`src/rtl/wiegand_pkg.sv`:
```
// wiegand_pkg: shared state encoding, counter-width helpers and the parity frame builder for WIEGAND_PARITY_EN
package wiegand_pkg;

    typedef enum logic [1:0] {IDLE, PULSE, SPACE, GAP} wg_state_t;

    localparam int WG_FN_W = 128;

    function automatic int wg_cnt_w(input int a, input int b);
        return $clog2((a > b ? a : b) + 1);
    endfunction

    function automatic int wg_idx_w(input int n);
        return n > 1 ? $clog2(n) : 1;
    endfunction

    // {even parity of upper payload half, payload, odd parity of lower half}
    function automatic logic [WG_FN_W-1:0] wg_frame_build(input logic [WG_FN_W-1:0] data, input int nbits);
        logic [WG_FN_W-1:0] ones;
        logic [WG_FN_W-1:0] pay;
        int p;
        int h;
        ones = '1;
        p = nbits - 2;
        h = p / 2;
        pay = data & ~(ones << p);
        return (pay << 1) | (WG_FN_W'(^(pay >> h)) << (p + 1)) | WG_FN_W'(~^(pay & ~(ones << h)));
    endfunction

endpackage

```
`src/rtl/wiegand_tick_gen.sv`:
```
// wiegand_tick_gen: CLK_DIV prescaler producing a one-clock tick strobe, restartable by clr
module wiegand_tick_gen #(
    parameter int CLK_DIV = 1
) (
    input  logic clk,
    input  logic rst,
    input  logic clr,
    output logic tick
);

    localparam int W = CLK_DIV > 1 ? $clog2(CLK_DIV) : 1;

    logic [W-1:0] cnt;

    assign tick = cnt == W'(CLK_DIV - 1);

    always_ff @(posedge clk or negedge rst)
        if (!rst)
            cnt <= '0;
        else if (clr || tick)
            cnt <= '0;
        else
            cnt <= cnt + 1'b1;

endmodule

```
`src/rtl/wiegand_tx.sv`:
```
// wiegand_tx: Wiegand D0/D1 pulse transmitter, MSB first, with abort and post-frame gap; WIEGAND_PARITY_EN adds lead/trail parity bits
module wiegand_tx
    import wiegand_pkg::*;
#(
    parameter int MAX_BITS     = 64,
    parameter int CLK_DIV      = 1,
    parameter int PULSE_TICKS  = 500,
    parameter int PERIOD_TICKS = 2200,
    parameter int GAP_TICKS    = 20000
) (
    input  logic                clk,
    input  logic                rst,
    input  logic                start,
    input  logic                abort,
    input  logic [6:0]          nbits,
    input  logic [MAX_BITS-1:0] data,
    output logic                busy,
    output logic                done,
    output logic                wg_d0,
    output logic                wg_d1
);

    localparam int CW = wg_cnt_w(PERIOD_TICKS, GAP_TICKS);
    localparam int IW = wg_idx_w(MAX_BITS);

    wg_state_t           state;
    logic [CW-1:0]       tcnt;
    logic [CW-1:0]       lim;
    logic [IW-1:0]       idx;
    logic [IW-1:0]       first_idx;
    logic [MAX_BITS-1:0] sreg;
    logic [MAX_BITS-1:0] frame;
    logic [6:0]          n_eff;
    logic [6:0]          n_use;
    logic                tick;
    logic                go;

    assign n_eff = (int'(nbits) > MAX_BITS) ? 7'(MAX_BITS) : nbits;
`ifdef WIEGAND_PARITY_EN
    assign n_use = (n_eff < 7'd3) ? 7'd0 : n_eff;
    assign frame = MAX_BITS'(wg_frame_build(WG_FN_W'(data), int'(n_use)));
`else
    assign n_use = n_eff;
    assign frame = data;
`endif
    assign first_idx = IW'(n_use - 7'd1);
    assign go = state == IDLE && start && !abort;
    assign lim = state == PULSE ? CW'(PULSE_TICKS - 1) :
                 state == SPACE ? CW'(PERIOD_TICKS - PULSE_TICKS - 1) : CW'(GAP_TICKS - 1);

    wiegand_tick_gen #(.CLK_DIV(CLK_DIV)) u_tick (
        .clk  (clk),
        .rst  (rst),
        .clr  (go),
        .tick (tick)
    );

    always_ff @(posedge clk or negedge rst)
        if (!rst) begin
            state <= IDLE;
            tcnt  <= '0;
            idx   <= '0;
            sreg  <= '0;
            busy  <= 1'b0;
            done  <= 1'b0;
            wg_d0 <= 1'b0;
            wg_d1 <= 1'b0;
        end else if (abort) begin
            state <= IDLE;
            tcnt  <= '0;
            busy  <= 1'b0;
            done  <= 1'b0;
            wg_d0 <= 1'b0;
            wg_d1 <= 1'b0;
        end else begin
            done <= 1'b0;
            if (state == IDLE) begin
                if (start && n_use == '0)
                    done <= 1'b1;
                else if (start) begin
                    state <= PULSE;
                    tcnt  <= '0;
                    busy  <= 1'b1;
                    sreg  <= frame;
                    idx   <= first_idx;
                    wg_d1 <= frame[first_idx];
                    wg_d0 <= ~frame[first_idx];
                end
            end else if (tick && tcnt != lim)
                tcnt <= tcnt + 1'b1;
            else if (tick) begin
                tcnt <= '0;
                if (state == PULSE) begin
                    state <= SPACE;
                    wg_d0 <= 1'b0;
                    wg_d1 <= 1'b0;
                end else if (state == GAP) begin
                    state <= IDLE;
                    busy  <= 1'b0;
                    done  <= 1'b1;
                end else if (idx == '0)
                    state <= GAP;
                else begin
                    state <= PULSE;
                    idx   <= idx - 1'b1;
                    wg_d1 <= sreg[idx - 1'b1];
                    wg_d0 <= ~sreg[idx - 1'b1];
                end
            end
        end

endmodule

```
`config.mk`:
```
export PLATFORM = ihp-sg13g2
export DESIGN_NAME = wiegand_tx
export DESIGN_NICKNAME = d
export VERILOG_FILES = /design/src/rtl/wiegand_pkg.sv /design/src/rtl/wiegand_tick_gen.sv /design/src/rtl/wiegand_tx.sv
export SDC_FILE = /design/constraint.sdc
export NUM_CORES = 1
export LEC_CHECK = 0
export ABC_AREA = 1
export BUFFER_PORTS_ARGS = -buffer_cell sg13g2_buf_2
export CAP_MARGIN = 15
export CORE_MARGIN = 24
export CORE_UTILIZATION = 30
export CTS_BUF_LIST = sg13g2_buf_4 sg13g2_buf_8
export DETAILED_ROUTE_END_ITERATION = 8
export GPL_TIMING_DRIVEN = 0
export SETUP_SLACK_MARGIN = 0.3
export SLEW_MARGIN = 10
export SYNTH_ARGS = -nofsm -noshare
export SYNTH_HDL_FRONTEND = slang
export SYNTH_HIERARCHICAL = 1
export SYNTH_SLANG_ARGS = --single-unit
```
`constraint.sdc`:
```
create_clock -name clk -period 1.9 [get_ports clk]
set_input_delay 0.285 -clock clk [delete_from_list [all_inputs] [get_ports clk]]
set_output_delay 0.285 -clock clk [all_outputs]
set_load 0.1 [all_outputs]
```
Yosys cells after proc, flatten, opt, wreduce, memory -nomap -nowiden
Index checks and enable logic that the tools add are counted.

Register bits after elaboration: 92. Input bits: 75. Word-level logic and storage cells: 120.

$add $sub $neg: 4. Order comparisons: 3. Equality and inequality tests: 19. Mux-type cells: 64. Bitwise gates (word level): 5. Reduce and logical (&&, ||, !) cells: 16.

Operators with widths (count): 2-to-1 mux 15 bit (8); 2-to-1 mux 6 bit (8); 2-to-1 mux 1 bit (36); 2-to-1 mux 2 bit (9); adder 15 x 1 -> 15 bit (second input constant) (1); inequality test 15 bit (1); less-than comparator 6 x 7 -> 1 bit (second input constant) (2); binary-select mux 1 bit (select 6 bit) (2); inequality test 2 bit (second input constant) (6); inequality test 3 bit (second input constant) (4); inequality test 4 bit (second input constant) (3); AND reduction 6 bit (2); subtractor 6 x 1 -> 6 bit (second input constant) (2); AND reduction 4 bit (2); AND reduction 8 bit (1); greater-than comparator 7 bit (second input constant) (1); zero test 7 bit (1); 2-to-1 mux 7 bit (1); zero test 6 bit (1); NOT 1 bit (5); equality test 2 bit (second input constant) (2); logical AND 1 bit (4); inequality test 3 x 2 -> 1 bit (second input constant) (1); AND reduction 3 bit (1); 7 further kinds (7).

Longest topological paths before layout
Gate-level depths: netlist (run 1).

Depth after elaboration: 11. Mapped depth: 20. Depth with buffers taken out: 20.

Modules after synthesis
The synthesis (run 1) kept the hierarchy.

By module, submodules not included: wiegand_tx (instances 1, cells an instance 718, area an instance 9838.7 µm², sequential area each 4458.0 µm²); wiegand_tick_gen (instances 1, cells an instance 2, area an instance 14.5 µm², sequential area each 0.0 µm²).

Least setup slack after synthesis (run 1)
No wires, ideal clock.

Kind: in2reg. Start point: input port nbits[1]. End point: register wg_d0. Arrival time: 1.483 ns. Data required time: 1.781 ns. Path slack: 0.297 ns. Stages: 16. Path buffers: 2. Cell sequence: buf_4 -> nor3_2 -> nand4_1 -> nand2_2 -> nand2_2 -> buf_8 -> o21ai_1 -> nor2b_1 -> a21oi_1 -> nand2_1 -> nand2_1 -> nand3_1 -> nand3_1 -> nand2_1 -> nand2_1 -> nand2_1.

Word-level cells in the longest chain between the ends: 10.

Ends and longest elaborated chain: start, declared (line wiegand_tx.sv:15) `input logic [6:0] nbits,`; greater-than comparator 7 bit (line wiegand_tx.sv:38) `assign n_eff = (int'(nbits) > MAX_BITS) ? 7'(MAX_BITS) : nbits;`; 2-to-1 mux 7 bit * (line wiegand_tx.sv:38); subtractor 6 x 1 -> 6 bit (line wiegand_tx.sv:46) `assign first_idx = IW'(n_use - 7'd1);`; binary-select mux 1 bit (select 6 bit) (line wiegand_tx.sv:87) `wg_d0 <= ~frame[first_idx];`; 2-to-1 mux 1 bit (implied by the code) (line wiegand_tx.sv:87); NOT 1 bit (line wiegand_tx.sv:87); 2-to-1 mux 1 bit (line wiegand_tx.sv:80) `else if (start) begin`; 2-to-1 mux 1 bit (line wiegand_tx.sv:78) `if (start && n_use == '0)`; 2-to-1 mux 1 bit (line wiegand_tx.sv:77) `if (state == IDLE) begin`; 2-to-1 mux 1 bit (line wiegand_tx.sv:68) `end else if (abort) begin`; end signal, assigned (line wiegand_tx.sv:87); end signal, assigned (line wiegand_tx.sv:107) `wg_d0 <= ~sreg[idx - 1'b1];`; end, declared (line wiegand_tx.sv:19) `output logic wg_d0,`.

Mark *: on every way between the ends. The rest lies on a longest branch, timed or not. The select of a mux whose other input is x is not followed. A chain may end at the register's enable or synchronous reset.

Worst setup path in the final report (run 1)
Ends and elaborated chain as after synthesis.

==> results.md, run 1 <==
- R2r setup slk: 160 ps
- Synth Net Count: 795
- Final hold vios: 0
- Worst-margin pin slew: 288 ps
- Post-route insts no fill: 929
- Worst skew pair latency: 230 ps
- Crit path kind: in2reg
- Routed WL per cell: 31.4 um
- Congestion Overflow GR: 0
- Vias in the first global route: 5749
- Hold path depth: 3
- Post-synth top flop: dfrbpq_1
- Inst Count DP: 848
- Clk slew on worst S/H paths: 30 ps
- WP data required: 2010 ps
- # setup viols final: 0
- WHS Endpoint: sreg[23]$_DFFE_PN0P_
- Synth top area cells: dfrbpq_1 (45%), nand2_1 (9.2%), o21ai_1 (8.8%)
- Max-fanout violation count: 1
- DP Wirelength: 22000 um
- Core box area: 32100 um2
- DRT iter0 DRCs: 459
- Crit path top cell by count: nand2_1
- TritonCTS clock tree: done
- CP Launch Type: input pin
- Die width: 229 um
- Hold Path Class: in2reg
- Yosys reg bits: 91
- Cell Area, Synth: 9850 um2
- Antenna-violating nets left: 0
- Clock sinks: 91
- Fraction of layout cells with a size suffix above 1: 21.9%
- Peak VDD IR: 0.0248 V
- Max-cap check violation count: 0
- Post-Syn Instances: 720
- Most common cell in the netlist: nand2_1
- Area growth syn-to-layout: 24.5%
- Crit path capture type: flip-flop
- Crit-path max FO: 8
- Pin count of the biggest net entering global routing: 17
- Filler Cell Count: 2111
- Minimum clock period: 1750 ps
- Failing checks: max-fanout violations
- Reg-to-Reg Start: idx[1]$_DFFE_PN0P_
- Sequential share of the synthesized area: 45.2%
- RR Endpoint: wg_d0$_DFFE_PN0P_
- Final Max Tran Viols: 0
- Die area: 52500 um2
- Max Root-Sink Buffers: 2
- Num CTS Buffers: 17
- Initial Util: 30.7%
- R2R depth: 13
- PwrDens: 636 nW/um2
- Worst rel slew slack: 88.5%
- Top cells by count, synth: nand2_1 (125), inv_1 (101), o21ai_1 (96)
- Antenna Diode Count: 0
- DRC: 0
- CP cell instances: buf_4 > nor3_2 > buf_1 > nor3_2 > inv_2 > buf_4 > buf_1 > buf_4 > a21oi_1 > o21ai_1 > nand3_1 > nand2_1 > nand2_1 > nand3_1 > nand3_1 > nand2_1 > nand2_1 > nand2_1
- Boundary Pins: 79
- Cell accounting for the most synthesized area: dfrbpq_1
- CP max-delay cell: nor3_2
- DRT Pass-1 Iters: 4
- Period utilisation layout: 92.3%
- TAP cells: 0
- Initial antenna violation count: 0
- # hold bufs at CTS: 0
- Cell row count: 47
- Synth cell types: 32
- Routability cong.: 0.472
- Nets: 1001
- Syn. warnings: 4
- First-pass GRT wire length: 42400 um
- Die height: 229 um
- Pleak: 1300 nW
- Worst setup skew after layout: 7.61 ps
- Clock Tree Root: buf_8
- WP data arrival: 1870 ps
- Hold path start: data[23]
- Routed via count: 5915
- H-tree depth: 4
- Synth Area per Inst: 13.7 um2
- Post-route setup slack: 146 ps
- # port buffers: 76
- Outcome: finished with violations
- Total wire length: 29100 um
- Post-synth top area share: 45.2%
- Unrepaired setup endpoints after global routing: true
- Via/cell ratio: 6.37
- Setup WS pre-CTS: -452 ps
- Critical Path Max Stage Delay: 200 ps
- Fmax: 0.570 GHz
- GRT Util Overall: 7.33%
==> state kept, by name, summed over array words and instances, names as in the netlist <==
name	flops
sreg	64
tcnt	15
idx	6
state	2
busy	1
done	1
wg_d0	1
wg_d1	1
==> what timing repair did <==
item,CTS,global route
setup buffers,42,17
setup endpoints to repair,51,71
gates resized for setup,62,46
pin swaps,21,23
==> final cells by class <==
| cell class | count | area, um2 | share of cell area (%) |
|---|---|---|---|
| clock inverters | 5 | 27.2 | 0.222 |
| tie cells | 1 | 7.26 | 0.0592 |
| flip-flops and latches | 91 | 4460 | 36.4 |
| multi-input cells | 479 | 4460 | 36.3 |
| plain buffers | 39 | 432 | 3.52 |
| repair buffers | 187 | 1830 | 15.0 |
| clock buffers | 17 | 401 | 3.27 |
| inverters | 110 | 644 | 5.25 |
==> worst max path at each step <==
stage | start | to | slack [ps] | cells past startpoint
after global placement | nbits[0] | wg_d0$_DFFE_PN0P_ | -240 | 16
after global routing | state[0]$_DFFE_PN0P_ | wg_d1$_DFFE_PN0P_ | -10 | 17
after floorplan | nbits[1] | wg_d0$_DFFE_PN0P_ | 310 | 16
after detailed placement | nbits[0] | wg_d0$_DFFE_PN0P_ | -450 | 18
final | nbits[1] | wg_d0$_DFFE_PN0P_ | 150 | 18
after CTS | state[0]$_DFFE_PN0P_ | wg_d1$_DFFE_PN0P_ | 180 | 17
==> cells in the final DEF (no fill, tap or decap), types with 30 or more instances in the layout <==
master and n:
nand2_1 117, buf_2 101, inv_1 100, o21ai_1 96, buf_1 93, dfrbpq_1 89, nand3_1 69, a21oi_1 53
nor2_1 38, buf_8 30
==> cells by family (layout without fill, tap and decap cells) <==
| kind of cell | Yosys count | count (layout) | synth area share, % |
|---|---|---|---|
| muxes | 17 | 17 | 3.13 |
| AOI/OAI and AO/OA | 181 | 181 | 17.3 |
| other | 1 | 1 | 0.0737 |
| and+or+nand+nor | 275 | 275 | 23.0 |
| DFF | 91 | 91 | 45.2 |
| xor gates and xnor gates | 6 | 6 | 0.884 |
| buffers and inverters | 149 | 358 | 10.4 |
==> per-stage QoR <==
step | power [W] | hold slack [ps] | instance area, um2 | util (%) | setup TNS (ps)
finish | 0.00779 | 245 | 12300 | 38.2 | 0
global route | 0.00814 | 227 | 12300 | 38.2 | -22.0
CTS | 0.00759 | 222 | 11900 | 37.1 | 0
detailed placement | 0.00616 | 284 | 10900 | 34.0 | -8890
global placement | 0.00604 | 279 | 10500 | 32.8 | -474
floorplan | 0.00538 | 268 | 9850 | - | 0
==> metal layers <==
| metal | wire, um | global-route usage [%] |
|---|---|---|
| Metal2 | 14200 | 18.5 |
| Metal4 | 2440 | 0.361 |
| Metal3 | 12400 | 11.3 |
| Metal5 | 48 | 0 |
==> critical path: cells and delay by family <==
kind	cells	cell delay, ps
buf+inv	6	620
compound gates	2	140
simple gates	10	800
==> power breakdown <==
part | internal [W] | switching [W]
Sequential | 0.00366 | 0.000302
Combinational | 0.00111 | 0.00156
Clock | 0.000660 | 0.000508
Total | 0.00542 | 0.00237
No activity file was read; power rests on OpenSTA's default activity.
==> run 2: changes to the inputs <==
--- a/config.mk
+++ b/config.mk
@@ -10,3 +10,3 @@
 export CAP_MARGIN = 15
-export CORE_MARGIN = 24
+export CORE_MARGIN = 35
 export CORE_UTILIZATION = 30
@@ -19,3 +19,2 @@
 export SYNTH_HDL_FRONTEND = slang
-export SYNTH_HIERARCHICAL = 1
 export SYNTH_SLANG_ARGS = --single-unit
--- a/constraint.sdc
+++ b/constraint.sdc
@@ -3,2 +3,2 @@
 set_output_delay 0.285 -clock clk [all_outputs]
-set_load 0.1 [all_outputs]
+set_load 0.05 [all_outputs]
==> results.md, run 2 <==
- Clock sinks: 91 (unchanged)
- Cell Area, Synth: 10000 um2 (was 9850 um2)
- # setup viols final: 0 (unchanged)
- Synth Net Count: 842 (was 795)
- Area growth syn-to-layout: 34.6% (was 24.5%)
- Die area: 63900 um2 (was 52500 um2)
- Simple-gate share of the synthesized area: 29.9% (was 23.0%)
- Crit path capture type: flip-flop (unchanged)
- Post-synthesis xor/xnor area fraction: 0.290% (was 0.884%)
- Routed via count: 6073 (was 5915)
- Worst skew pair latency: 240 ps (was 230 ps)
- Num CTS Buffers: 17 (unchanged)
- Routability cong.: 0.513 (was 0.472)
- First-pass GRT wire length: 43000 um (was 42400 um)
- Worst rel slew slack: 88.8% (was 88.5%)
- Final Max Tran Viols: 0 (unchanged)
- Cell row count: 47 (unchanged)
- Post-route insts no fill: 979 (was 929)
- Top reg by flops: sreg (unchanged)
- Total wire length: 30600 um (was 29100 um)
- WP buf/inv: 6 (unchanged)
- Final hold vios: 0 (unchanged)
- PwrDens: 629 nW/um2 (was 636 nW/um2)
- TAP cells: 0 (unchanged)
- Most frequent cells in the layout: nand2_1 (165), inv_1 (101), o21ai_1 (97) (was nand2_1 (117), buf_2 (101), inv_1 (100))
- Routed WL per cell: 31.3 um (was 31.4 um)
- Period utilisation layout: 91.3% (was 92.3%)
- Post-synthesis compound-gate area fraction: 14.9% (was 17.3%)
- Largest family of logic cells by synthesized area: simple AND/OR/NAND/NOR gates (unchanged)
- Cell accounting for the most synthesized area: dfrbpq_1 (unchanged)
- Via/cell ratio: 6.20 (was 6.37)
- Die height: 253 um (was 229 um)
- Max-fanout violation count: 1 (unchanged)
- Minimum clock period: 1730 ps (was 1750 ps)
- Congestion Overflow GR: 0 (unchanged)
- Clock Tree Root: buf_8 (unchanged)
- H-tree depth: 4 (unchanged)
- Die width: 253 um (was 229 um)
- Biggest regs: sreg (64), tcnt (15), idx (6) (unchanged)
- WP data arrival: 1830 ps (was 1870 ps)
- GRT Util Overall: 6.01% (was 7.33%)
- DRC: 0 (unchanged)
- Crit path kind: reg2reg (was in2reg)
- Antenna Diode Count: 0 (unchanged)
- Synth top area cells: dfrbpq_1 (45%), nand2_1 (14%), o21ai_1 (8.8%) (was dfrbpq_1 (45%), nand2_1 (9.2%), o21ai_1 (8.8%))
- TritonCTS clock tree: done (unchanged)
- Outcome: finished with violations (unchanged)
- Fmax: 0.577 GHz (was 0.570 GHz)
- Max reg flops: 64 (unchanged)
- R2r setup slk: 170 ps (was 160 ps)
- Crit path top cell by count: buf_16 (was nand2_1)
- DRT iter0 DRCs: 435 (was 459)
- Initial antenna violation count: 0 (unchanged)
- WP data required: 2000 ps (was 2010 ps)
- Pleak: 1270 nW (was 1300 nW)
- CP Launch Type: flip-flop (was input pin)
- WHS: 233 ps (was 245 ps)
- DRT Pass-1 Iters: 5 (was 4)
- Antenna-violating nets left: 0 (unchanged)
- Post-synth top area share: 44.5% (was 45.2%)
- Initial Util: 30.9% (was 30.7%)
- Yosys reg bits: 91 (unchanged)
- Top cells by count, synth: nand2_1 (189), inv_1 (103), o21ai_1 (97) (was nand2_1 (125), inv_1 (101), o21ai_1 (96))
- CP max-delay cell: dfrbpq_2 (was nor3_2)
- Peak VDD IR: 0.0189 V (was 0.0248 V)
- Post-route setup slack: 166 ps (was 146 ps)
- Most common cell in the netlist: nand2_1 (unchanged)
- Cell family with most CP delay: simple AND/OR/NAND/NOR gates (unchanged)
- Inst Count DP: 892 (was 848)
- Most common cell after layout, fill and taps aside: nand2_1 (unchanged)
- Syn. warnings: 1 (was 4)
- CP cell instances: buf_2 > nor2_2 > buf_1 > o21ai_1 > nor3_2 > nand3_1 > nand3b_1 > nand3_1 > nand2_2 > buf_8 > buf_16 > buf_16 > buf_16 > o21ai_1 (was buf_4 > nor3_2 > buf_1 > nor3_2 > inv_2 > buf_4 > buf_1 > buf_4 > a21oi_1 > o21ai_1 > nand3_1 > nand2_1 > nand2_1 > nand3_1 > nand3_1 > nand2_1 > nand2_1 > nand2_1)
- Hold Path Class: in2reg (unchanged)
- DP Wirelength: 23000 um (was 22000 um)
- Sequential share of the synthesized area: 44.5% (was 45.2%)
- Synth Area per Inst: 13.1 um2 (was 13.7 um2)
- Worst-margin pin slew: 281 ps (was 288 ps)
- Pin count of the biggest net entering global routing: 17 (unchanged)
- Clk slew on worst S/H paths: 30 ps (about the same)
- Setup WS pre-CTS: -502 ps (was -452 ps)
- Core box area: 32400 um2 (was 32100 um2)
- Crit-path max FO: 8 (unchanged)
- # port buffers: 77 (was 76)
- Unrepaired setup endpoints after global routing: true (unchanged)
- Worst setup skew after layout: 6.76 ps (was 7.61 ps)
- Max-cap check violation count: 0 (unchanged)
- Failing checks: max-fanout violations (unchanged)
- Critical Path Max Stage Delay: 200 ps (about the same)
- Post-Syn Instances: 767 (was 720)
- Vias in the first global route: 5785 (was 5749)
- Fraction of layout cells with a size suffix above 1: 26.5% (was 21.9%)
- Mux share of post-synthesis cell area: 0% (was 3.13%)
- Post-synth top flop: dfrbpq_1 (unchanged)
- Boundary Pins: 79 (unchanged)
- Nets: 1051 (was 1001)
- Max Root-Sink Buffers: 2 (unchanged)
- Synth cell types: 27 (was 32)
[run 2: cell count changes after synthesis, moves of 5 or more]
cell and change:
a21oi_1 -7, a22oi_1 -16, buf_1 -14, buf_2 +5, buf_4 +7, mux2_1 -17, nand2_1 +64, nand2_2 +6
nand3_1 +15, nand4_1 -6, nor2_1 -7, nor3_1 +9
[run 2: area by class of cell]
| type | instances | area, um2 |
|---|---|---|
| fillers | 2030 | 18900 |
| multi-input cells | 528 | 4690 |
| flip-flops and latches | 91 | 4470 |
| plain buffers | 37 | 826 |
| clock buffers | 17 | 401 |
| repair buffers | 190 | 2420 |
| inverters | 111 | 657 |
| clock inverters | 5 | 27.2 |
[run 2: what timing repair did]
action / CTS / global route
hold buffers: 0 / 0
pin swaps: 14 / 49
gates resized for setup: 65 / 142
endpoints found under the setup margin: 82 / 84
setup buffers: 32 / 33
[run 2: worst paths after layout]
kind,to,cells past startpoint,start
max,sreg[20]$_DFFE_PN0P_,14,state[0]$_DFFE_PN0P_
min,sreg[48]$_DFFE_PN0P_,3,data[48]
max reg2reg,sreg[20]$_DFFE_PN0P_,14,state[0]$_DFFE_PN0P_
min reg2reg,sreg[15]$_DFFE_PN0P_,2,sreg[15]$_DFFE_PN0P_
max in group asynchronous,sreg[48]$_DFFE_PN0P_,4,rst
min in group asynchronous,tcnt[6]$_DFFE_PN0P_,2,rst
[run 2: logic make-up (layout without fill, tap and decap cells)]
group                     count (synthesis)  count (layout)
AOI/OAI and AO/OA                       160             160
xor gates and xnor gates                  2               2
buffers and inverters                   148             360
and+or+nand+nor                         366             366
DFF                                      91              91
[run 2: through the flow]
stage               util, %  power, W  setup TNS, ps  area (um2)
finish                 41.6   0.00849              0       13500
global route           41.6   0.00888              0       13500
CTS                    37.1   0.00772              0       12000
detailed placement     34.1   0.00627         -24960       11100
global placement       33.1   0.00614          -35.5       10700
floorplan                 -   0.00541              0       10000
[run 2: power breakdown]
group	switching, W	internal, W
clock	0.000522	0.000660
combinational	0.00183	0.00158
sequential	0.000276	0.00362
total	0.00263	0.00585
[run 2: worst reg2reg max path: stages (launching register included)]
cell	delay, ps
dfrbpq_2	200
buf_2	80
nor2_2	90
buf_1	90
o21ai_1	70
nor3_2	80
nand3_1	140
nand3b_1	180
nand3_1	100
nand2_2	110
buf_8	120
buf_16	100
buf_16	90
buf_16	70
o21ai_1	100
[run 2: routing by layer]
metal	wire (um)	global-route usage (%)	vias to the layer above
Metal1	-	-	2965
Metal2	14900	14.7	2789
Metal5	0	0	-
Metal3	13200	9.61	319
Metal4	2560	0.251	0
